===== src/rtl/pip_norm_pack.sv =====
// pip_norm_pack: two-stage signed-sum to FP16/FP32 normalise, round-to-nearest-even and pack.
// Define PACK_SUBNORM_EN to produce subnormal results instead of flushing them to signed zero.
module pip_norm_pack #(
  parameter int SUM_W   = 32,
  parameter int FRAC_W  = 20,
  parameter int EXP_W   = 10,
  parameter int EXP_OFS = 30
) (
  input  logic             clk,
  input  logic             rst,
  input  logic             i_valid,
  output logic             o_ready,
  input  logic [1:0]       i_mode_sel,
  input  logic [SUM_W-1:0] i_sum,
  input  logic [EXP_W-1:0] i_exp_max,
  output logic             o_valid,
  input  logic             i_ready,
  output logic [31:0]      o_result,
  output logic             o_mode_err
);
  localparam int MW = SUM_W + 1;
  localparam int PW = $clog2(MW);
  logic adv, a_valid, a_sign, a_fp32;
  logic [MW-1:0] a_mag, sx;
  logic signed [EXP_W+1:0] a_e;
  logic [MW-2:0] norm, sig;
  logic [PW-1:0] p;
  logic signed [15:0] eb;
  logic lost, g, s, inc, ovf, low;
  logic [22:0] man;
  logic [7:0] ef;
  logic [31:0] res;
`ifdef PACK_SUBNORM_EN
  logic [6:0] sh;
`endif
  assign adv = !o_valid | i_ready;
  assign o_ready = adv | !a_valid;
  assign sx = {i_sum[SUM_W-1], i_sum};
  always_ff @(posedge clk) begin
    if (rst) begin
      a_valid <= 1'b0;
      o_valid <= 1'b0;
      o_result <= '0;
      o_mode_err <= 1'b0;
    end else begin
      if (o_ready) begin
        a_valid <= i_valid & !i_mode_sel[1];
        a_sign <= i_sum[SUM_W-1];
        a_mag <= i_sum[SUM_W-1] ? -sx : sx;
        a_e <= $signed({2'b00, i_exp_max}) - (EXP_W+2)'(EXP_OFS);
        a_fp32 <= i_mode_sel[0];
      end
      if (i_valid & o_ready & (i_mode_sel == 2'b10)) o_mode_err <= 1'b1;
      if (adv) begin
        o_valid <= a_valid;
        if (a_valid) o_result <= res;
      end
    end
  end
  // norm holds the fraction bits below the leading one, MSB-aligned
  always_comb begin
    p = '0;
    for (int i = 0; i < MW; i++) if (a_mag[i]) p = PW'(i);
    norm = (MW-1)'(a_mag << (PW'(MW-1) - p));
    eb = 16'(a_e) + 16'(p) - 16'(FRAC_W) + (a_fp32 ? 16'sd127 : 16'sd15);
    low = eb <= 16'sd0;
    ovf = eb >= (a_fp32 ? 16'sd255 : 16'sd31);
`ifdef PACK_SUBNORM_EN
    sh = low ? (((16'sd1 - eb) > 16'sd34) ? 7'd34 : 7'(16'sd1 - eb)) : 7'd0;
    sig = (MW-1)'({1'b1, norm} >> sh);
    lost = |({1'b1, norm} & ~({MW{1'b1}} << sh));
`else
    sig = norm;
    lost = 1'b0;
`endif
    man = a_fp32 ? sig[MW-2 -: 23] : {13'd0, sig[MW-2 -: 10]};
    g = a_fp32 ? sig[MW-25] : sig[MW-12];
    s = lost | (a_fp32 ? |sig[MW-26:0] : |sig[MW-13:0]);
    inc = g & (s | man[0]);
    ef = low ? 8'd0 : eb[7:0];
    // the +inc carry ripples into the exponent field, covering mantissa overflow and min-normal
    res = a_fp32 ? {a_sign, {ef, man} + 31'(inc)} : {16'd0, a_sign, {ef[4:0], man[9:0]} + 15'(inc)};
    if (a_mag == '0) res = '0;
    else if (ovf) res = a_fp32 ? {a_sign, 8'hFF, 23'd0} : {16'd0, a_sign, 5'h1F, 10'd0};
`ifndef PACK_SUBNORM_EN
    else if (low) res = a_fp32 ? {a_sign, 31'd0} : {16'd0, a_sign, 15'd0};
`endif
  end
endmodule


===== config.mk =====
export PLATFORM = asap7
export DESIGN_NAME = pip_norm_pack
export DESIGN_NICKNAME = d
export VERILOG_FILES = /design/src/rtl/pip_norm_pack.sv
export SDC_FILE = /design/constraint.sdc
export NUM_CORES = 1
export LEC_CHECK = 0
export ABC_CLOCK_PERIOD_IN_PS = 742
export BUFFER_PORTS_ARGS = -buffer_cell BUFx4_ASAP7_75t_R
export CORE_ASPECT_RATIO = 1.1
export CORE_UTILIZATION = 40
export CORNER = BC
export DETAILED_ROUTE_END_ITERATION = 16
export GPL_TIMING_DRIVEN = 0
export SLEW_MARGIN = 40
export SYNTH_ARGS = -nofsm -noshare
export SYNTH_HDL_FRONTEND = slang
export SYNTH_SLANG_ARGS = --single-unit
export TNS_END_PERCENT = 50

===== constraint.sdc =====
# times in ps, capacitances in fF
create_clock -name clk -period 742 [get_ports clk]
set_input_delay 37.1 -clock clk [delete_from_list [all_inputs] [get_ports clk]]
set_output_delay 37.1 -clock clk [all_outputs]
set_load 2 [all_outputs]

===== asap7_excerpts/config.mk =====
# Some lines of asap7/config.mk
# The design's config.mk overrides what is set with ?=.
export DONT_USE_CELLS          = *x1p*_ASAP7* *xp*_ASAP7*
export DONT_USE_CELLS          += SDF* ICG*
export PLACE_DENSITY ?= 0.60
export MIN_ROUTING_LAYER       ?= M2
export MIN_CLK_ROUTING_LAYER   ?= M4
export MAX_ROUTING_LAYER       ?= M7

===== asap7_excerpts/tech.lef =====
# Some lines of asap7/lef/asap7_tech_1x_201209.lef
LAYER M1
  TYPE ROUTING ;
  DIRECTION VERTICAL ;
  PITCH 0.036 ;
  WIDTH 0.018 ;
END M1
LAYER M2
  TYPE ROUTING ;
  DIRECTION HORIZONTAL ;
  WIDTH 0.018 ;
  PITCH 0.045 0.036 ;
END M2
LAYER M3
  TYPE ROUTING ;
  DIRECTION VERTICAL ;
  PITCH 0.036 ;
  WIDTH 0.018 ;
END M3
LAYER M4
  TYPE ROUTING ;
  DIRECTION HORIZONTAL ;
  PITCH 0.048 ;
  WIDTH 0.024 ;
END M4
LAYER M5
  TYPE ROUTING ;
  DIRECTION VERTICAL ;
  PITCH 0.048 ;
  WIDTH 0.024 ;
END M5
LAYER M6
  TYPE ROUTING ;
  DIRECTION HORIZONTAL ;
  PITCH 0.064 ;
  WIDTH 0.032 ;
END M6
LAYER M7
  TYPE ROUTING ;
  DIRECTION VERTICAL ;
  PITCH 0.064 ;
  WIDTH 0.032 ;
  TYPE ROUTING ;
  DIRECTION VERTICAL ;
END M7
# Some lines of asap7/lef/asap7sc7p5t_28_R_1x_220121a.lef
SITE asap7sc7p5t
  CLASS CORE ;
  SIZE 0.054 BY 0.270 ;
END asap7sc7p5t

===== asap7_excerpts/setRC.tcl =====
# Some lines of asap7/setRC.tcl
# kohm/um and fF/um, for estimates until the routed wires are extracted.
set_layer_rc -layer M2 -resistance 4.62311E-02 -capacitance 1.84542E-01
set_layer_rc -layer M3 -resistance 3.63251E-02 -capacitance 1.53955E-01
set_layer_rc -layer M4 -resistance 2.03083E-02 -capacitance 1.89434E-01
set_layer_rc -layer M5 -resistance 1.93005E-02 -capacitance 1.71593E-01
set_layer_rc -layer M6 -resistance 1.18619E-02 -capacitance 1.76146E-01
set_layer_rc -layer M7 -resistance 1.25311E-02 -capacitance 1.47030E-01
set_wire_rc -signal -resistance 3.23151E-02 -capacitance 1.73323E-01
set_wire_rc -clock -resistance 5.13971E-02 -capacitance 1.44549E-01

===== asap7_excerpts/cells.lib =====
/* Parts of the Liberty data used for synthesis and timing (excerpt, values as in the source).
   Cells: for some kinds of gate, the type with the most instances after synthesis of the first run.
   It also covers part of the worst setup path after layout of the first run. Delay tables are given
   for some arcs of that path, cut to the rows and columns near its slews and loads. Of an arc's
   conditions, only those that set its delay on the path are kept. All files have the units and
   conditions of the first. Other cells, attributes and tables are omitted. */
/* asap7/lib/NLDM/asap7sc7p5t_AO_RVT_FF_nldm_211120.lib.gz */
library (asap7sc7p5t_AO_RVT_FF_nldm_211120) {
  delay_model : table_lookup;
  capacitive_load_unit (1,ff);
  leakage_power_unit : "1pW";
  time_unit : "1ps";
  voltage_unit : "1V";
  nom_temperature : 0;
  nom_voltage : 0.77;
  operating_conditions (PVT_0P77V_0C) {
    process : 1;
    temperature : 0;
    voltage : 0.77;
  }
  lu_table_template (delay_template_7x7_x1) {
    variable_1 : input_net_transition;
    variable_2 : total_output_net_capacitance;
  }
  cell (AO21x1_ASAP7_75t_R) {
    area : 0.08748;
    leakage_power () {
      value : 82.0151;
    }
    pin (Y) {
      direction : output;
      function : "(A1 * A2) + (B)";
    }
    pin (A1) {
      direction : input;
      capacitance : 0.620008;
    }
    pin (A2) {
      direction : input;
      capacitance : 0.634173;
    }
    pin (B) {
      direction : input;
      capacitance : 0.634463;
    }
  }
  cell (AOI21x1_ASAP7_75t_R) {
    area : 0.11664;
    pin (Y) {
      direction : output;
      function : "(!A1 * !B) + (!A2 * !B)";
      timing () {
        related_pin : "A2";
        timing_sense : negative_unate;
        timing_type : combinational;
        cell_rise (delay_template_7x7_x1) {
          index_1 ("5, 10, 20");
          index_2 ("0.36, 0.72");
          values ( \
            "6.61904, 7.57595", \
            "7.76555, 8.77546", \
            "9.39493, 10.5845" \
          );
        }
      }
    }
    pin (A1) {
      direction : input;
      capacitance : 1.23979;
    }
    pin (A2) {
      direction : input;
      capacitance : 1.08977;
    }
    pin (B) {
      direction : input;
      capacitance : 1.24162;
    }
  }
}
/* asap7/lib/NLDM/asap7sc7p5t_INVBUF_RVT_FF_nldm_220122.lib.gz */
library (asap7sc7p5t_INVBUF_RVT_FF_nldm_211120) {
  lu_table_template (delay_template_7x7_x1) {
    variable_1 : input_net_transition;
    variable_2 : total_output_net_capacitance;
  }
  cell (BUFx2_ASAP7_75t_R) {
    area : 0.0729;
    pin (Y) {
      direction : output;
      function : "A";
      timing () {
        related_pin : "A";
        timing_sense : positive_unate;
        timing_type : combinational;
        cell_fall (delay_template_7x7_x1) {
          index_1 ("5, 10, 20, 40");
          index_2 ("11.52, 23.04, 46.08");
          values ( \
            "26.363, 39.8217, 66.6058", \
            "27.9712, 41.4448, 68.2199", \
            "31.066, 44.5322, 71.325", \
            "36.1697, 49.6531, 76.4239" \
          );
        }
      }
    }
    pin (A) {
      direction : input;
      capacitance : 0.577042;
    }
  }
}
/* asap7/lib/NLDM/asap7sc7p5t_OA_RVT_FF_nldm_211120.lib.gz */
library (asap7sc7p5t_OA_RVT_FF_nldm_211120) {
  lu_table_template (delay_template_7x7_x1) {
    variable_1 : input_net_transition;
    variable_2 : total_output_net_capacitance;
  }
  cell (OA21x2_ASAP7_75t_R) {
    area : 0.10206;
    leakage_power () {
      value : 118.393;
    }
    pin (Y) {
      direction : output;
      function : "(A1 * B) + (A2 * B)";
    }
    pin (A1) {
      direction : input;
      capacitance : 0.618357;
    }
    pin (A2) {
      direction : input;
      capacitance : 0.64849;
    }
    pin (B) {
      direction : input;
      capacitance : 0.636321;
    }
  }
  cell (OA33x2_ASAP7_75t_R) {
    area : 0.1458;
    pin (Y) {
      direction : output;
      function : "(A1 * B1) + (A1 * B2) + (A1 * B3) + (A2 * B1) + (A2 * B2) + (A2 * B3) + (A3 * B1) + (A3 * B2) + (A3 * B3)";
      timing () {
        related_pin : "B1";
        timing_sense : positive_unate;
        timing_type : combinational;
        when : "(A1 * !A2 * !A3 * !B2 * !B3)";
        cell_rise (delay_template_7x7_x1) {
          index_1 ("5, 10, 20");
          index_2 ("1.44, 2.88, 5.76");
          values ( \
            "19.4763, 22.1758, 26.7099", \
            "20.8622, 23.5602, 28.1101", \
            "23.9328, 26.6255, 31.1648" \
          );
        }
      }
    }
    pin (A1) {
      direction : input;
      capacitance : 0.578531;
    }
    pin (A2) {
      direction : input;
      capacitance : 0.549407;
    }
    pin (A3) {
      direction : input;
      capacitance : 0.613542;
    }
    pin (B1) {
      direction : input;
      capacitance : 0.612837;
    }
    pin (B2) {
      direction : input;
      capacitance : 0.593412;
    }
    pin (B3) {
      direction : input;
      capacitance : 0.648884;
    }
  }
}
/* asap7/lib/NLDM/asap7sc7p5t_SIMPLE_RVT_FF_nldm_211120.lib.gz */
library (asap7sc7p5t_SIMPLE_RVT_FF_nldm_250407) {
  lu_table_template (delay_template_7x7) {
    variable_1 : input_net_transition;
    variable_2 : total_output_net_capacitance;
  }
  cell (FAx1_ASAP7_75t_R) {
    area : 0.20412;
    pin (CON) {
      direction : output;
      function : "(!A * !B) + (!A * !CI) + (!B * !CI)";
    }
    pin (SN) {
      direction : output;
      function : "(A * B * !CI) + (A * !B * CI) + (!A * B * CI) + (!A * !B * !CI)";
      timing () {
        related_pin : "B";
        timing_sense : non_unate;
        timing_type : combinational;
        cell_fall (delay_template_7x7) {
          index_1 ("10, 20");
          index_2 ("2.88, 5.76, 11.52");
          values ( \
            "54.5155, 89.7752, 159.843", \
            "57.5141, 92.8292, 163.034" \
          );
        }
      }
    }
    pin (A) {
      direction : input;
      capacitance : 2.04328;
    }
    pin (B) {
      direction : input;
      capacitance : 2.24198;
    }
    pin (CI) {
      direction : input;
      capacitance : 1.65129;
    }
  }
  cell (NAND2x1_ASAP7_75t_R) {
    area : 0.08748;
    cell_leakage_power : 73.0228;
    leakage_power () {
      value : 73.0228;
    }
    pin (Y) {
      direction : output;
      function : "(!A) + (!B)";
    }
    pin (A) {
      direction : input;
      capacitance : 1.07898;
    }
    pin (B) {
      direction : input;
      capacitance : 1.08055;
    }
  }
  cell (OR4x1_ASAP7_75t_R) {
    area : 0.10206;
    pin (Y) {
      direction : output;
      function : "(A) + (B) + (C) + (D)";
      timing () {
        related_pin : "C";
        timing_sense : positive_unate;
        timing_type : combinational;
        cell_fall (delay_template_7x7) {
          index_1 ("20, 40");
          index_2 ("0.72, 1.44, 2.88");
          values ( \
            "27.6714, 30.5369, 35.2469", \
            "30.6466, 33.6204, 38.3894" \
          );
        }
      }
    }
    pin (A) {
      direction : input;
      capacitance : 0.65693;
    }
    pin (B) {
      direction : input;
      capacitance : 0.613645;
    }
    pin (C) {
      direction : input;
      capacitance : 0.612334;
    }
    pin (D) {
      direction : input;
      capacitance : 0.630443;
    }
  }
  cell (XNOR2x2_ASAP7_75t_R) {
    area : 0.16038;
    pin (Y) {
      direction : output;
      function : "(A * B) + (!A * !B)";
      timing () {
        related_pin : "A";
        timing_sense : negative_unate;
        timing_type : combinational;
        when : "!B";
        cell_fall (delay_template_7x7) {
          index_1 ("10, 20");
          index_2 ("1.44, 2.88, 5.76");
          values ( \
            "25.8455, 28.4222, 32.6686", \
            "28.2334, 30.7988, 35.0457" \
          );
        }
      }
    }
    pin (A) {
      direction : input;
      capacitance : 1.08224;
    }
    pin (B) {
      direction : input;
      capacitance : 1.01434;
    }
  }
}

-- Word-level counts from Yosys, hierarchy flattened
Cells that the tools add are included.
- add/sub/neg operators: 8
- magnitude comparators: 2
- equality and inequality tests: 1
- shift-type cells: 1
- mux-type cells: 45
- bitwise logic cells: 8
- reductions and logical operators: 8
- operators by type and width (cell ; number):
    2-to-1 mux 32 bit ; 6
    2-to-1 mux 6 bit ; 31
    logical NOT 33 bit ; 1
    negation 33 bit ; 1
    << shifter 33 x 6 -> 32 bit ; 1
    adder 31 x 1 -> 31 bit ; 1
    2-to-1 mux 31 bit ; 1
    2-to-1 mux 23 bit ; 1
    OR reduction 21 bit ; 1
    2-to-1 mux 8 bit ; 2
    adder 15 x 1 -> 15 bit ; 1
    adder 13 x 8 -> 14 bit ; 1
    greater-or-equal comparator 14 x 9 -> 1 bit ; 1
    less-or-equal comparator 14 x 1 -> 1 bit (second input constant) ; 1
    subtractor 12 x 6 -> 13 bit (second input constant) ; 1
    adder 11 x 7 -> 12 bit ; 1
    subtractor 10 x 5 -> 11 bit (second input constant) ; 1
    OR reduction 8 bit ; 1
    2-to-1 mux 7 bit ; 1
    subtractor 6 bit (first input constant) ; 1
    AND 1 bit ; 4
    AND reduction 2 bit ; 2
    logical NOT 1 bit ; 3
    2-to-1 mux 1 bit ; 3
    other kinds (3) ; 5
- bits in registers: 81
- input bits: 48
- output and inout bits: 35
- word-level logic and storage cells: 82

-- Logic depth before layout (Yosys ltp)
Gate-level depths: netlist of the first run.
- depth in word-level cells: 43
- gate-level depth with buffers: 24
- depth with buffers taken out: 21

-- Worst setup path before layout of the first run
OpenSTA, ideal clock, no wires.
- path type: reg-to-reg
- from: reg a_fp32
- to: reg o_result[30]
- library setup time: 15.3 ps
- data arrival time: 524.0 ps
- data required time: 726.7 ps
- path slack: 202.7 ps
- stages on the path, launching flop included: 20
- path buffers: 4
- clock period less this slack: 539.3 ps
- cells stage by stage: DFFHQNx1 -> BUFx2 -> BUFx2 -> BUFx2 -> BUFx2 -> XOR2x2 -> FAx1 -> NAND2x1 -> OR2x2 -> AO21x1 -> OA211x2 -> OA21x2 -> OA33x2 -> OAI21x1 -> OA31x2 -> AND4x1 -> AND4x1 -> AND3x1 -> XNOR2x1 -> AO221x2
- cells in the longest elaborated chain, start to end: 9
- elaborated cells on any way between the ends: 17
- those cells by class: add/sub (2); order compare (2); mux (11); bitwise (2)
- RTL lines (item ; line ; source):
    start, declared ; 23 ; logic adv, a_valid, a_sign, a_fp32;
    start signal, assigned ; 51 ; a_fp32 <= i_mode_sel[0];
    2-to-1 mux 7 bit ; 65 ; eb = 16'(a_e) + 16'(p) - 16'(FRAC_W) + (a_fp32 ? 16'sd127 : 16'sd15);
    adder 13 x 8 -> 14 bit ; 65 ;
    less-or-equal comparator 14 x 1 -> 1 bit ; 66 ; low = eb <= 16'sd0;
    2-to-1 mux 8 bit ; 80 ; ef = low ? 8'd0 : eb[7:0];
    adder 31 x 1 -> 31 bit ; 82 ; res = a_fp32 ? {a_sign, {ef, man} + 31'(inc)} : {16'd0, a_sign, {ef[4:0], man[9:0]} + 15'(inc)};
    2-to-1 mux 32 bit ; 82 ;
    2-to-1 mux 32 bit ; 86 ; else if (low) res = a_fp32 ? {a_sign, 31'd0} : {16'd0, a_sign, 15'd0};
    2-to-1 mux 32 bit (*) ; 84 ; else if (ovf) res = a_fp32 ? {a_sign, 8'hFF, 23'd0} : {16'd0, a_sign, 5'h1F, 10'd0};
    2-to-1 mux 32 bit (*) ; 83 ; if (a_mag == '0) res = '0;
    end signal, assigned ; 56 ; if (a_valid) o_result <= res;
    end, declared ; 18 ; output logic [31:0] o_result,
Mark *: on every way between the ends. The rest lies on a longest branch, timed or not.
A chain may end at the register's enable or synchronous reset.

-- Worst setup path after layout of the first run
- from: reg a_fp32
- to: reg o_result[15]
- cells in the longest elaborated chain, start to end: 8
- elaborated cells on any way between the ends: 17
- those cells by class: add/sub (2); order compare (2); mux (11); bitwise (2)
- RTL lines (item ; line):
    parallel branches: the longest is 6 deep, another holds adder 13 x 8 -> 14 bit ; --
    2-to-1 mux 32 bit (*) ; 84
    2-to-1 mux 32 bit (*) ; 83
Mark *: on every way between the ends.

-- Cells and area after synthesis of the first run, for the excerpt's cell types
- cells by type (cell ; number ; area (sq um)):
    OA21x2 ; 118 ; 12.043
    NAND2x1 ; 106 ; 9.273
    AO21x1 ; 94 ; 8.223
    BUFx2 ; 72 ; 5.249
    XNOR2x2 ; 45 ; 7.217
    AOI21x1 ; 25 ; 2.916
    OR4x1 ; 17 ; 1.735
    FAx1 ; 3 ; 0.612
    OA33x2 ; 2 ; 0.292
    types not in the excerpt (38) ; 773 ; 97.788
    total ; 1255 ; 145.348

-- Cell delays on the worst setup path of the routed design of the first run
With extracted wires. A load is pins plus wire; the timer also models wire resistance, so a delay can differ from the table's value at that load.
- path type: reg-to-reg
- clock arrival at the launching flip-flop: 50.3 ps
- arc by arc (cell ; arc ; edges ; input wire delay (ps) ; input transition (ps) ; load capacitance (fF) ; arc delay (ps)):
    DFFHQNx1 ; CLK to QN ; rise to rise ; 0.0 ; 20.7 ; 0.59 ; 37.4
    BUFx2 ; A to Y ; rise to rise ; 0.0 ; 11.5 ; 8.86 ; 24.6
    BUFx2 ; A to Y ; rise to rise ; 1.2 ; 31.1 ; 8.57 ; 28.8
    BUFx2 ; A to Y ; rise to rise ; 1.2 ; 30.4 ; 11.85 ; 32.4
    BUFx2 ; A to Y ; rise to rise ; 3.7 ; 42.0 ; 10.71 ; 33.5
    XOR2x2 ; B to Y ; rise to rise ; 1.3 ; 37.3 ; 2.30 ; 33.7
    FAx1 ; B to SN ; rise to fall ; 0.1 ; 12.0 ; 4.62 ; 75.2
    NAND2x1 ; B to Y ; fall to rise ; 0.4 ; 94.5 ; 2.02 ; 27.9
    OR2x2 ; B to Y ; rise to rise ; 0.2 ; 32.4 ; 1.86 ; 20.9
    AO21x1 ; A2 to Y ; rise to rise ; 0.1 ; 9.7 ; 4.58 ; 24.2
    OA211x2 ; A2 to Y ; rise to rise ; 0.9 ; 31.3 ; 0.70 ; 23.8
    OA21x2 ; A1 to Y ; rise to rise ; 0.1 ; 8.2 ; 1.02 ; 15.9
    OA33x2 ; B1 to Y ; rise to rise ; 0.2 ; 7.7 ; 2.43 ; 22.0
    XNOR2x2 ; A to Y ; rise to fall ; 0.1 ; 12.6 ; 2.76 ; 28.6
    AO21x1 ; B to Y ; fall to fall ; 0.2 ; 12.2 ; 2.42 ; 21.1
    OR2x2 ; A to Y ; fall to fall ; 0.4 ; 15.9 ; 3.28 ; 21.9
    OR3x1 ; C to Y ; fall to fall ; 0.6 ; 13.3 ; 2.61 ; 27.0
    BUFx2 ; A to Y ; fall to fall ; 0.4 ; 19.0 ; 12.16 ; 30.4
    OR4x1 ; C to Y ; fall to fall ; 0.3 ; 35.7 ; 1.25 ; 32.1
    AOI21x1 ; A2 to Y ; fall to rise ; 0.1 ; 13.1 ; 0.67 ; 9.2
- data arrival time: 632.7 ps
- data required time: 782.2 ps
- path slack: 149.5 ps

==> PnR_summary.wiki, run 1 <==
{| class="wikitable"
! Metric !! Value
|-
| Area of the die || 444 um^2
|-
| Fraction of registers with async set or reset after synthesis || 0%
|-
| Bufs on Longest Clock Path || 2
|-
| Run status || complete, no violations
|-
| Hold_buf cts || 0
|-
| Net switching power || 0.000395 W
|-
| Sequential power share || 20.4%
|-
| Max Slew Vio Count || 0
|-
| Slew HR || 69.4%
|-
| Detailed Route Iter0 Violations || 307
|-
| CTS Buf Count || 9
|-
| Data arrival time of the worst path || 633 ps
|-
| Clock network fraction of total power || 15.9%
|-
| Global-route wire length before repair || 5900 um
|-
| Pre-antenna DRT Iters || 4
|-
| Cell Int Power || 0.000555 W
|-
| Initial cell density of the core || 40.6%
|-
| Slew of the pin with the lowest slew margin || 98.0 ps
|-
| Setup Viol. Count Final || 0
|-
| Count of cells along the worst hold path || 3
|-
| Floorplan die height || 22.0 um
|-
| Cts repair resizes || 0
|-
| Leakage power figure || 108 nW
|-
| Smallest hold slack || 3.89 ps
|-
| Flop and latch count out of synthesis || 81
|-
| PortBufs || 81
|-
| Routed Antenna Nets || 0
|-
| Setup TNS || 0 ps
|-
| DRC Markers || 0
|-
| Crit path required time || 782 ps
|-
| Beginning of the worst register-to-register path || a_fp32
|-
| Setup Fix Bufs, Post-CTS || 0
|-
| Layout Cells excl Fill || 1497
|-
| Clk_skew || 4.77 ps
|-
| Proportion of total power due to net switching || 41.6%
|-
| Post-detailed-route wirelength per cell || 2.64 um
|-
| Core Area || 358 um^2
|-
| Synth Instances || 1255
|-
| Count of synthesis-stage warnings from yosys || 1
|-
| Max-capacitance violation count || 0
|-
| Die span in x || 20.2 um
|-
| Post-route cell area || 161 um^2
|-
| Part of the power in combinational logic || 63.7%
|-
| Predominant post-synthesis flop cell || DFFHQNx1_ASAP7_75t_R
|-
| Total Wirelength || 3950 um
|-
| Clock-pin transition on the worst setup and hold timing paths || 21 ps
|-
| Cell at the root of the clock tree || BUFx4_ASAP7_75t_R
|-
| Number of nets in the finished design || 1398
|-
| Area growth, synth to finish || 10.5%
|-
| Unrepaired setup endpoints after global routing || no
|-
| Most frequent cell on the critical path || BUFx2_ASAP7_75t_R
|-
| Worst-path cell chain || BUFx2 -> BUFx2 -> BUFx2 -> BUFx2 -> XOR2x2 -> FAx1 -> NAND2x1 -> OR2x2 -> AO21x1 -> OA211x2 -> OA21x2 -> OA33x2 -> XNOR2x2 -> AO21x1 -> OR2x2 -> OR3x1 -> BUFx2 -> OR4x1 -> AOI21x1
|-
| Delay of the slowest cell on the worst path || 75 ps
|-
| Boundary Pins || 83
|-
| Via density per instance || 8.00
|-
| Synthesized net count || 1306
|-
| Share of the yosys chip area belonging to registers || 16.3%
|-
| Pwr Density || 5920 nW/um^2
|-
| Grt total ovfl || 0
|-
| Minimum period implied by the final worst setup slack || 592 ps
|-
| Maximum achievable frequency || 1690 MHz
|-
| Antenna diode count || 0
|-
| Standard-cell row count || 73
|-
| Worst R2R Path Depth || 19
|-
| Routability-driven placement congestion ratio || 0.622
|-
| H-Tree Level Count || 3
|-
| Post-Synthesis Mean Instance Area || 0.116 um^2
|-
| Fraction of final layout cells with drive strength greater than 1 || 43.4%
|-
| Slowest library cell on the worst path || FAx1_ASAP7_75t_R
|-
| Post-DP Area || 158 um^2
|-
| TritonCTS sink count || 81
|-
| Summed instance area of the synthesized netlist || 145 um^2
|-
| Skew-Pair Late Insertion Delay || 53 ps
|-
| Setup Crit Path Kind || register to register
|-
| Origin of the worst setup path || a_fp32
|-
| Cell Count Post-Placement || 1482
|-
| Maximum vdd drop || 1.44 mV
|-
| Period Utilization, post-route || 79.9%
|-
| Vias in the first global route || 10.6k
|-
| Worst min-delay path class || input port to register
|-
| Hold Vio Cnt, Final || 0
|-
| Vias || 12.0k
|-
| Total global routing track utilization || 10.6%
|-
| Type of element launching the critical path || register
|-
| Element type at the critical path end || register
|-
| Worst-path maximum fanout || 10
|-
| Count of unique library cells instantiated by Yosys || 47
|-
| Clock tree from TritonCTS || done
|-
| Min-Delay Startpoint || i_exp_max[9]
|-
| Maximum number of pins on one net before global-route repair || 15
|-
| Estimated wirelength of the detail-placed design || 3280 um
|}
-- through the flow --
| step | total power, W | util (%) | setup slack, ps |
|---|---|---|---|
| 2_1_floorplan | 0.000718 | - | 203 |
| 3_3_place_gp | 0.000799 | 44.1 | 153 |
| 3_5_place_dp | 0.000800 | 44.1 | 153 |
| 4_1_cts | 0.000948 | 44.9 | 155 |
| 5_1_grt | 0.000977 | 44.9 | 131 |
| 6_report | 0.000950 | 44.9 | 150 |
-- Yosys cell counts (all sizes together), types with 34 or more instances --
cell / instances / area share (%)
AO21: 96 / 5.8
NAND2: 107 / 6.5
INV: 92 / 2.8
AND4: 34 / 2.4
OAI21: 34 / 2.7
OA21: 118 / 8.3
AND2: 92 / 5.6
BUF: 96 / 5.3
OR3: 66 / 4.0
XNOR2: 49 / 5.4
DFFHQN: 81 / 16
AND3: 59 / 3.6
-- power by group through the flow --
| stage | combinational, W | sequential [W] | clock [W] |
|---|---|---|---|
| finish | 0.000605 | 0.000194 | 0.000151 |
| global route | 0.000625 | 0.000194 | 0.000157 |
| CTS | 0.000601 | 0.000193 | 0.000153 |
| floorplan | 0.000520 | 0.000198 | 0 |
| global placement | 0.000599 | 0.000200 | 0 |
| detailed placement | 0.000601 | 0.000200 | 0 |
-- critical path: cells and delay by family, from the launching register on --
kind	cells	cell delay [ps]
buffers and inverters	5	150
AOI/OAI and AO/OA	6	116
adders and majority gates	1	75
and+or+nand+nor	5	130
DFF	1	37
xor gates and xnor gates	2	62
-- layout make-up --
| cell class | count | area (um^2) |
|---|---|---|
| Fill cell | 1917 | 197 |
| Multi-Input combinational cell | 986 | 110 |
| Sequential cell | 81 | 23.6 |
| Timing Repair Buffer | 81 | 8.27 |
| Buffer | 96 | 7.70 |
| Tap cell | 146 | 4.26 |
| Inverter | 92 | 4.02 |
| Clock buffer | 13 | 2.26 |
| Clock inverter | 2 | 0.437 |
-- layer usage --
metal  global-route usage (%)  wire [um]  share of wire (%)
M3                       22.8       2030                 51
M2                       23.8       1510                 38
M4                       2.34        332                8.4
M6                          0          0                  0
M7                          0          0                  0
M5                       1.89         70                1.8
-- state kept, by name, summed over array words and instances, names as in the netlist --
signal / cells
a_mag: 33
o_valid: 1
a_e: 11
o_mode_err: 1
a_valid: 1
a_fp32: 1
a_sign: 1
o_result: 32
-- final timing paths --
| path | end | slack (ps) |
|---|---|---|
| worst min register to register | o_valid | 34 |
| worst min-delay path | a_e[10] | 4 |
| worst max-delay path | o_result[15] | 150 |
| worst max register to register | o_result[15] | 150 |
-- cell families after synthesis --
| family | share of synthesized area [%] |
|---|---|
| AO/OA/AOI/OAI | 36.5 |
| AND/OR/NAND/NOR | 29.7 |
| buffers and inverters | 8.07 |
| flip-flops | 16.3 |
| adder cells (fa/ha/maj) | 0.602 |
| XOR/XNOR | 8.89 |
-- cells in the final DEF (no fill, tap or decap), types with 11 or more instances in the layout --
| cell type | n |
|---|---|
| OR4x1_ASAP7_75t_R | 17 |
| OR2x2_ASAP7_75t_R | 31 |
| AOI21x1_ASAP7_75t_R | 25 |
| AND2x2_ASAP7_75t_R | 91 |
| AO32x1_ASAP7_75t_R | 12 |
| AND4x1_ASAP7_75t_R | 32 |
| XOR2x2_ASAP7_75t_R | 29 |
| AOI22x1_ASAP7_75t_R | 17 |
| BUFx2_ASAP7_75t_R | 72 |
| AO211x2_ASAP7_75t_R | 11 |
| XNOR2x2_ASAP7_75t_R | 45 |
| INVx1_ASAP7_75t_R | 92 |
| AO22x1_ASAP7_75t_R | 14 |
| NAND3x1_ASAP7_75t_R | 12 |
| BUFx4_ASAP7_75t_R | 90 |
| NOR2x1_ASAP7_75t_R | 26 |
| OR3x1_ASAP7_75t_R | 66 |
| AND3x1_ASAP7_75t_R | 59 |
| OA211x2_ASAP7_75t_R | 31 |
| BUFx3_ASAP7_75t_R | 17 |
| OAI22x1_ASAP7_75t_R | 15 |
| NAND2x1_ASAP7_75t_R | 106 |
| AO21x1_ASAP7_75t_R | 94 |
| OAI21x1_ASAP7_75t_R | 34 |
| AO221x1_ASAP7_75t_R | 19 |
| DFFHQNx1_ASAP7_75t_R | 81 |
| OA31x2_ASAP7_75t_R | 12 |
| OA21x2_ASAP7_75t_R | 118 |
(Power assumes the default switching activity.)
==> inputs of run 2 (changes only) <==
--- a/config.mk
+++ b/config.mk
@@ -5,7 +5,7 @@
 export SDC_FILE = /design/constraint.sdc
 export NUM_CORES = 1
 export LEC_CHECK = 0
-export ABC_CLOCK_PERIOD_IN_PS = 742
+export ABC_CLOCK_PERIOD_IN_PS = 520
 export BUFFER_PORTS_ARGS = -buffer_cell BUFx4_ASAP7_75t_R
 export CORE_ASPECT_RATIO = 1.1
 export CORE_UTILIZATION = 40
==> constraint.sdc (replaced) <==
# times in ps, capacitances in fF
create_clock -name clk -period 520 [get_ports clk]
set_input_delay 26 -clock clk [delete_from_list [all_inputs] [get_ports clk]]
set_output_delay 26 -clock clk [all_outputs]
set_load 2 [all_outputs]
==> PnR_summary.wiki, run 2 (synthesis results as in run 1) <==
{| class="wikitable"
! Metric !! Value
|-
| Cell Count Post-Placement || 1482 (unchanged)
|-
| Area growth, synth to finish || 13.2%
|-
| Setup Viol. Count Final || 0 (unchanged)
|-
| Total Wirelength || 4000 um (+1.3%)
|-
| Leakage power figure || 112 nW (+3.9%)
|-
| Most frequent cell on the critical path || BUFx2_ASAP7_75t_R
|-
| Pre-CTS worst setup slack || -50.7 ps (-204 ps)
|-
| Number of nets in the finished design || 1439 (+2.9%)
|-
| Period Utilization, post-route || 97.8% (+18 points)
|-
| Clk_skew || 3.24 ps (-1.53 ps)
|-
| Slew HR || 81.7% (+12 points)
|-
| Boundary Pins || 83 (unchanged)
|-
| Worst-path maximum fanout || 10 (unchanged)
|-
| Setup Crit Path Kind || register to register
|-
| Clock tree from TritonCTS || done
|-
| Post-route cell area || 165 um^2 (+2.5%)
|-
| Filler instances || 1923 (+0.31%)
|-
| PortBufs || 81 (unchanged)
|-
| CTS Buf Count || 9 (unchanged)
|-
| Core Area || 358 um^2 (unchanged)
|-
| Worst path setup slack after routing || 11.6 ps (-138 ps)
|-
| Setup TNS || 0 ps (unchanged)
|-
| Area of the die || 444 um^2 (unchanged)
|-
| Clock-pin transition on the worst setup and hold timing paths || 22 ps (about the same)
|-
| Maximum number of pins on one net before global-route repair || 16 (+1)
|-
| Total global routing track utilization || 10.7% (+0.12 points)
|-
| TritonCTS sink count || 81 (unchanged)
|-
| Worst-path cell chain || INVx1 -> NAND2x1 -> AND4x1 -> OAI21x1 -> AO21x1 -> BUFx2 -> BUFx2 -> AO21x1 -> AO32x1 -> BUFx2 -> OR3x1 -> AO31x2 -> OA211x2 -> AOI211x1 -> AND4x2 -> BUFx6f -> AND4x2 -> AND3x1 -> XOR2x1 -> AO221x2
|-
| Crit path required time || 565 ps (-217 ps)
|-
| Post-detailed-route wirelength per cell || 2.60 um (-1.5%)
|-
| Floorplan die height || 22.0 um (unchanged)
|-
| Cell at the root of the clock tree || BUFx4_ASAP7_75t_R
|-
| Element type at the critical path end || register
|-
| Grt total ovfl || 0 (unchanged)
|-
| Hold Vio Cnt, Final || 0 (unchanged)
|-
| Vias || 12.2k (+1.8%)
|-
| Type of element launching the critical path || register
|-
| Vias in the first global route || 10.8k (+1.8%)
|-
| Initial cell density of the core || 40.6% (unchanged)
|-
| Detailed Route Iter0 Violations || 309 (+0.65%)
|-
| Slew of the pin with the lowest slew margin || 58.5 ps (-39.4 ps)
|-
| Top register by number of flip-flops || a_mag
|-
| Number of flip-flops under the largest register name || 33 (unchanged)
|-
| Data arrival time of the worst path || 553 ps (-79 ps)
|-
| Antenna diode count || 0 (unchanged)
|-
| Commonest non-fill, non-tap cell in the layout || OA21x2_ASAP7_75t_R
|-
| Worst min-delay path class || input port to register
|-
| Sum of internal, switching and leakage power || 0.00134 W (+41%)
|-
| Bufs on Longest Clock Path || 2 (unchanged)
|-
| Fraction of final layout cells with drive strength greater than 1 || 46.1% (+2.6 points)
|-
| Skew-Pair Late Insertion Delay || 52 ps (about the same)
|-
| Largest registers || a_mag x33, o_result x32, a_e x11
|-
| Estimated wirelength of the detail-placed design || 3280 um (about the same)
|-
| Routability-driven placement congestion ratio || 0.636 (+2.2%)
|-
| Routed Antenna Nets || 0 (unchanged)
|-
| Maximum vdd drop || 2.04 mV (+42%)
|-
| Standard-cell row count || 73 (unchanged)
|-
| Commonest cells after routing, fill and taps aside || OA21x2_ASAP7_75t_R (118), NAND2x1_ASAP7_75t_R (105), INVx1_ASAP7_75t_R (91), AO21x1_ASAP7_75t_R (91)
|-
| Max Slew Vio Count || 0 (unchanged)
|-
| Delay of the slowest cell on the worst path || 51 ps (-24 ps)
|-
| H-Tree Level Count || 3 (unchanged)
|-
| Post-DP Area || 158 um^2 (about the same)
|-
| Max-capacitance violation count || 0 (unchanged)
|-
| Slowest library cell on the worst path || DFFHQNx2_ASAP7_75t_R
|-
| Die span in x || 20.2 um (unchanged)
|-
| Maximum achievable frequency || 1970 MHz (+17%)
|-
| Pre-antenna DRT Iters || 4 (unchanged)
|-
| Minimum period implied by the final worst setup slack || 508 ps (-84.1 ps)
|-
| Global-route wire length before repair || 5990 um (+1.5%)
|-
| Via density per instance || 7.92 (-0.98%)
|-
| Run status || complete, no violations
|-
| Pwr Density || 8140 nW/um^2 (+38%)
|-
| Layout Cells excl Fill || 1539 (+2.8%)
|-
| DRC Markers || 0 (unchanged)
|}
==> run 2: cell types whose count changed in the layout (fill, tap and decap cells not counted), moves of 2 or more <==
| cell | previous run | this run |
|---|---|---|
| BUFx24_ASAP7_75t_R | 2 | 0 |
| AO21x2_ASAP7_75t_R | 2 | 5 |
| BUFx3_ASAP7_75t_R | 17 | 52 |
| BUFx4f_ASAP7_75t_R | 2 | 5 |
| AO21x1_ASAP7_75t_R | 94 | 91 |
| DFFHQNx1_ASAP7_75t_R | 81 | 76 |
| DFFHQNx2_ASAP7_75t_R | 0 | 5 |
| BUFx2_ASAP7_75t_R | 72 | 69 |
| BUFx6f_ASAP7_75t_R | 5 | 11 |
==> run 2: layout make-up <==
cell class | instances | area [um^2] | share of cell area [%]
Buffer | 96 | 8.49 | 5.16
Multi-Input combinational cell | 986 | 110 | 67.0
Clock buffer | 11 | 1.27 | 0.771
Tap cell | 146 | 4.26 | 2.59
Timing Repair Buffer | 122 | 11.7 | 7.10
Sequential cell | 81 | 23.7 | 14.4
Inverter | 92 | 4.04 | 2.45
Clock inverter | 5 | 0.948 | 0.576
==> run 2: through the flow <==
stage	hold WS, ps	util (%)
finish	2.21	46.0
global route	0.576	46.0
CTS	0.417	45.3
detailed placement	35.7	44.2
global placement	35.8	44.2
floorplan	31.2	-
==> run 2: final timing paths <==
kind	from	endpoint	slack, ps	depth (start not counted)
min reg2reg	a_e[3]	a_e[3]	37	1
max reg2reg	a_mag[25]	o_result[28]	12	20
min	i_exp_max[3]	a_e[3]	2	4
max	a_mag[25]	o_result[28]	12	20
==> run 2: timing repair <==
action,4_1_cts,5_1_grt
resized for setup,10,28
gates cloned,0,1
hold endpoints to repair,10,0
pin swaps,5,15
hold buffers,10,0
setup buffers,9,21
endpoints found under the setup margin,31,26
==> run 2: where the power goes <==
part           total, W  switching, W  internal, W
Sequential     0.000277     0.0000176     0.000259
Combinational  0.000895      0.000459     0.000436
Clock          0.000168      0.000100    0.0000673
Total           0.00134      0.000577     0.000762
==> run 2: critical path: cells and delay by family (launching register included) <==
kind / cells / cell delay [ps]
and+or+nand+nor: 6 / 161
AOI/OAI and AO/OA: 8 / 157
buffers and inverters: 5 / 107
DFF: 1 / 51
xor gates and xnor gates: 1 / 16
==> run 2: layer usage <==
metal | wire length (um) | track usage [%] | vias to the layer above
M7 | 0 | 0 | -
M2 | 1540 | 24.1 | 6733
M3 | 2080 | 23.4 | 648
M5 | 63 | 1.76 | 3
M1 | - | - | 4765
M6 | 2 | 0 | 0
M4 | 313 | 2.19 | 44
==> inputs of run 3 (changes only) <==
--- a/config.mk
+++ b/config.mk
@@ -8,10 +8,11 @@
 export ABC_CLOCK_PERIOD_IN_PS = 520
 export BUFFER_PORTS_ARGS = -buffer_cell BUFx4_ASAP7_75t_R
 export CORE_ASPECT_RATIO = 1.1
-export CORE_UTILIZATION = 40
+export CORE_UTILIZATION = 50
 export CORNER = BC
 export DETAILED_ROUTE_END_ITERATION = 16
 export GPL_TIMING_DRIVEN = 0
+export PLACE_DENSITY = 0.73
 export SLEW_MARGIN = 40
 export SYNTH_ARGS = -nofsm -noshare
 export SYNTH_HDL_FRONTEND = slang
==> PnR_summary.wiki, run 3 (synthesis results as in run 1) <==
{| class="wikitable"
! Metric !! Value
|-
| Slew HR || 80.8% (-0.93 points)
|-
| Commonest cells after routing, fill and taps aside || OA21x2_ASAP7_75t_R (118), NAND2x1_ASAP7_75t_R (106), AO21x1_ASAP7_75t_R (92), INVx1_ASAP7_75t_R (91)
|-
| Setup Crit Path Kind || register to register
|-
| Clk_skew || 3.56 ps (+0.319 ps)
|-
| Worst min-delay path class || input port to register
|-
| Leakage power figure || 111 nW (-1.0%)
|-
| PortBufs || 81 (unchanged)
|-
| Cell at the root of the clock tree || BUFx4_ASAP7_75t_R
|-
| M2 layer wirelength in the final routing || 1320 um (-14%)
|-
| Max Slew Vio Count || 0 (unchanged)
|-
| Minimum period implied by the final worst setup slack || 512 ps (+3.91 ps)
|-
| Bufs on Longest Clock Path || 2 (unchanged)
|-
| Slew of the pin with the lowest slew margin || 61.5 ps (+2.98 ps)
|-
| Commonest non-fill, non-tap cell in the layout || OA21x2_ASAP7_75t_R
|-
| Vias in the first global route || 10.9k (+1.2%)
|-
| Pwr Density || 8340 nW/um^2 (+2.5%)
|-
| Standard-cell row count || 65 (-11%)
|-
| TritonCTS sink count || 81 (unchanged)
|-
| Core Area || 284 um^2 (-20%)
|-
| Clock-pin transition on the worst setup and hold timing paths || 20 ps (-2 ps)
|-
| Total Wirelength || 3690 um (-7.7%)
|-
| Maximum vdd drop || 3.02 mV (+48%)
|-
| Area growth, synth to finish || 11.8%
|-
| Die span in x || 18.3 um (-9.5%)
|-
| CTS Buf Count || 9 (unchanged)
|-
| Pre-antenna DRT Iters || 4 (unchanged)
|-
| Type of element launching the critical path || register
|-
| Top register by number of flip-flops || a_mag
|-
| Crit path required time || 564 ps (about the same)
|-
| M4 wire length || 352 um (+12%)
|-
| Data arrival time of the worst path || 556 ps (+3 ps)
|-
| Grt total ovfl || 0 (unchanged)
|-
| Routed Antenna Nets || 0 (unchanged)
|-
| Boundary Pins || 83 (unchanged)
|-
| Run status || complete, no violations
|-
| Global-route wire length before repair || 5630 um (-6.0%)
|-
| Cell Count Post-Placement || 1466 (-1.1%)
|-
| Via density per instance || 8.13 (+2.6%)
|-
| Skew-Pair Late Insertion Delay || 51 ps (about the same)
|-
| Vias || 12.2k (+0.22%)
|-
| Routability-driven placement congestion ratio || 0.649 (+2.0%)
|-
| Post-detailed-route wirelength per cell || 2.45 um (-5.5%)
|-
| H-Tree Level Count || 3 (unchanged)
|-
| Element type at the critical path end || register
|-
| Fraction of final layout cells with drive strength greater than 1 || 44.8% (-1.3 points)
|-
| Clock tree from TritonCTS || done
|-
| Largest registers || a_mag x33, o_result x32, a_e x11
|-
| Number of nets in the finished design || 1421 (-1.3%)
|-
| Detailed Route Iter0 Violations || 256 (-17%)
|-
| Worst-path maximum fanout || 10 (unchanged)
|-
| Layout Cells excl Fill || 1504 (-2.3%)
|-
| M3 routed WL || 1890 um (-9.0%)
|-
| Number of flip-flops under the largest register name || 33 (unchanged)
|-
| Total global routing track utilization || 12.0% (+1.3 points)
|-
| Hold Vio Cnt, Final || 0 (unchanged)
|-
| DRC Markers || 0 (unchanged)
|-
| Period Utilization, post-route || 98.5% (+0.75 points)
|-
| Initial cell density of the core || 51.1% (+10 points)
|-
| Estimated wirelength of the detail-placed design || 3030 um (-7.6%)
|-
| Antenna diode count || 0 (unchanged)
|-
| Maximum achievable frequency || 1950 MHz (-0.76%)
|-
| Final core utilization || 57.1% (+11 points)
|-
| Maximum number of pins on one net before global-route repair || 18 (+2)
|-
| Worst path setup slack after routing || 7.70 ps (-3.91 ps)
|-
| Area of the die || 363 um^2 (-18%)
|-
| Floorplan die height || 19.9 um (-9.6%)
|-
| Max-capacitance violation count || 0 (unchanged)
|-
| Setup Viol. Count Final || 0 (unchanged)
|-
| Setup TNS || 0 ps (unchanged)
|-
| Pre-CTS worst setup slack || -52.5 ps (-1.83 ps)
|}
## run 3: area by class of cell
type,count,area [um^2]
Tap cell,130,3.79
Multi-Input combinational cell,986,110
Inverter,92,4.05
Fill cell,1602,122
Timing Repair Buffer,105,10.4
Buffer,95,8.11
Sequential cell,81,23.6
Clock inverter,1,0.117
Clock buffer,14,2.22
## run 3: through the flow
stage          total power, W  cell area, um^2  hold slack (ps)
6_report              0.00136              162             2.85
3_3_place_gp          0.00113              157             35.8
3_5_place_dp          0.00113              157             35.8
2_1_floorplan         0.00102              145             31.2
5_1_grt               0.00139              162            0.383
4_1_cts               0.00134              161             1.07
## run 3: repair_timing
| action | in CTS | in global routing |
|---|---|---|
| endpoints found under the setup margin | 31 | 23 |
| hold buffers | 6 | 0 |
| hold endpoints to repair | 6 | 0 |
| gates resized for setup | 5 | 19 |
| setup buffers | 7 | 11 |
| pin swaps | 4 | 7 |
## run 3: path summary, 6_finish.rpt
check | to | depth (start not counted) | start | slack [ps]
max | o_result[28] | 20 | a_mag[23] | 8
min | o_result[14] | 3 | rst | 3
max reg2reg | o_result[28] | 20 | a_mag[23] | 8
min reg2reg | o_result[20] | 1 | o_result[20] | 36
## run 3: worst max-delay path: stages (launching register included)
cell                  delay, ps
DFFHQNx1_ASAP7_75t_R         42
BUFx6f_ASAP7_75t_R           20
AND2x2_ASAP7_75t_R           17
AOI22x1_ASAP7_75t_R           9
AND4x1_ASAP7_75t_R           28
AO221x1_ASAP7_75t_R          22
BUFx3_ASAP7_75t_R            21
NAND2x2_ASAP7_75t_R          13
BUFx3_ASAP7_75t_R            22
BUFx2_ASAP7_75t_R            27
AO32x1_ASAP7_75t_R           30
OA22x2_ASAP7_75t_R           25
AO221x1_ASAP7_75t_R          21
OA211x2_ASAP7_75t_R          32
AOI211x1_ASAP7_75t_R         15
AND4x2_ASAP7_75t_R           36
BUFx6f_ASAP7_75t_R           19
AND4x2_ASAP7_75t_R           32
AND3x1_ASAP7_75t_R           24
XOR2x1_ASAP7_75t_R           16
AO221x2_ASAP7_75t_R          21
## run 3: power by group
group          switching, W  internal [W]  total, W
clock network     0.0000877      0.000114  0.000202
registers         0.0000175      0.000259  0.000277
logic              0.000452      0.000425  0.000877
## run 3: metal layers
layer  GRT usage (%)  share of wire (%)  vias up
M2              26.2                 36     6580
M1                 -                  -     4728
M3              26.2                 51      829
M6                 0                  0        0
M7                 0                  0        -
M4              2.32                9.5       83
M5              3.00                3.3        0
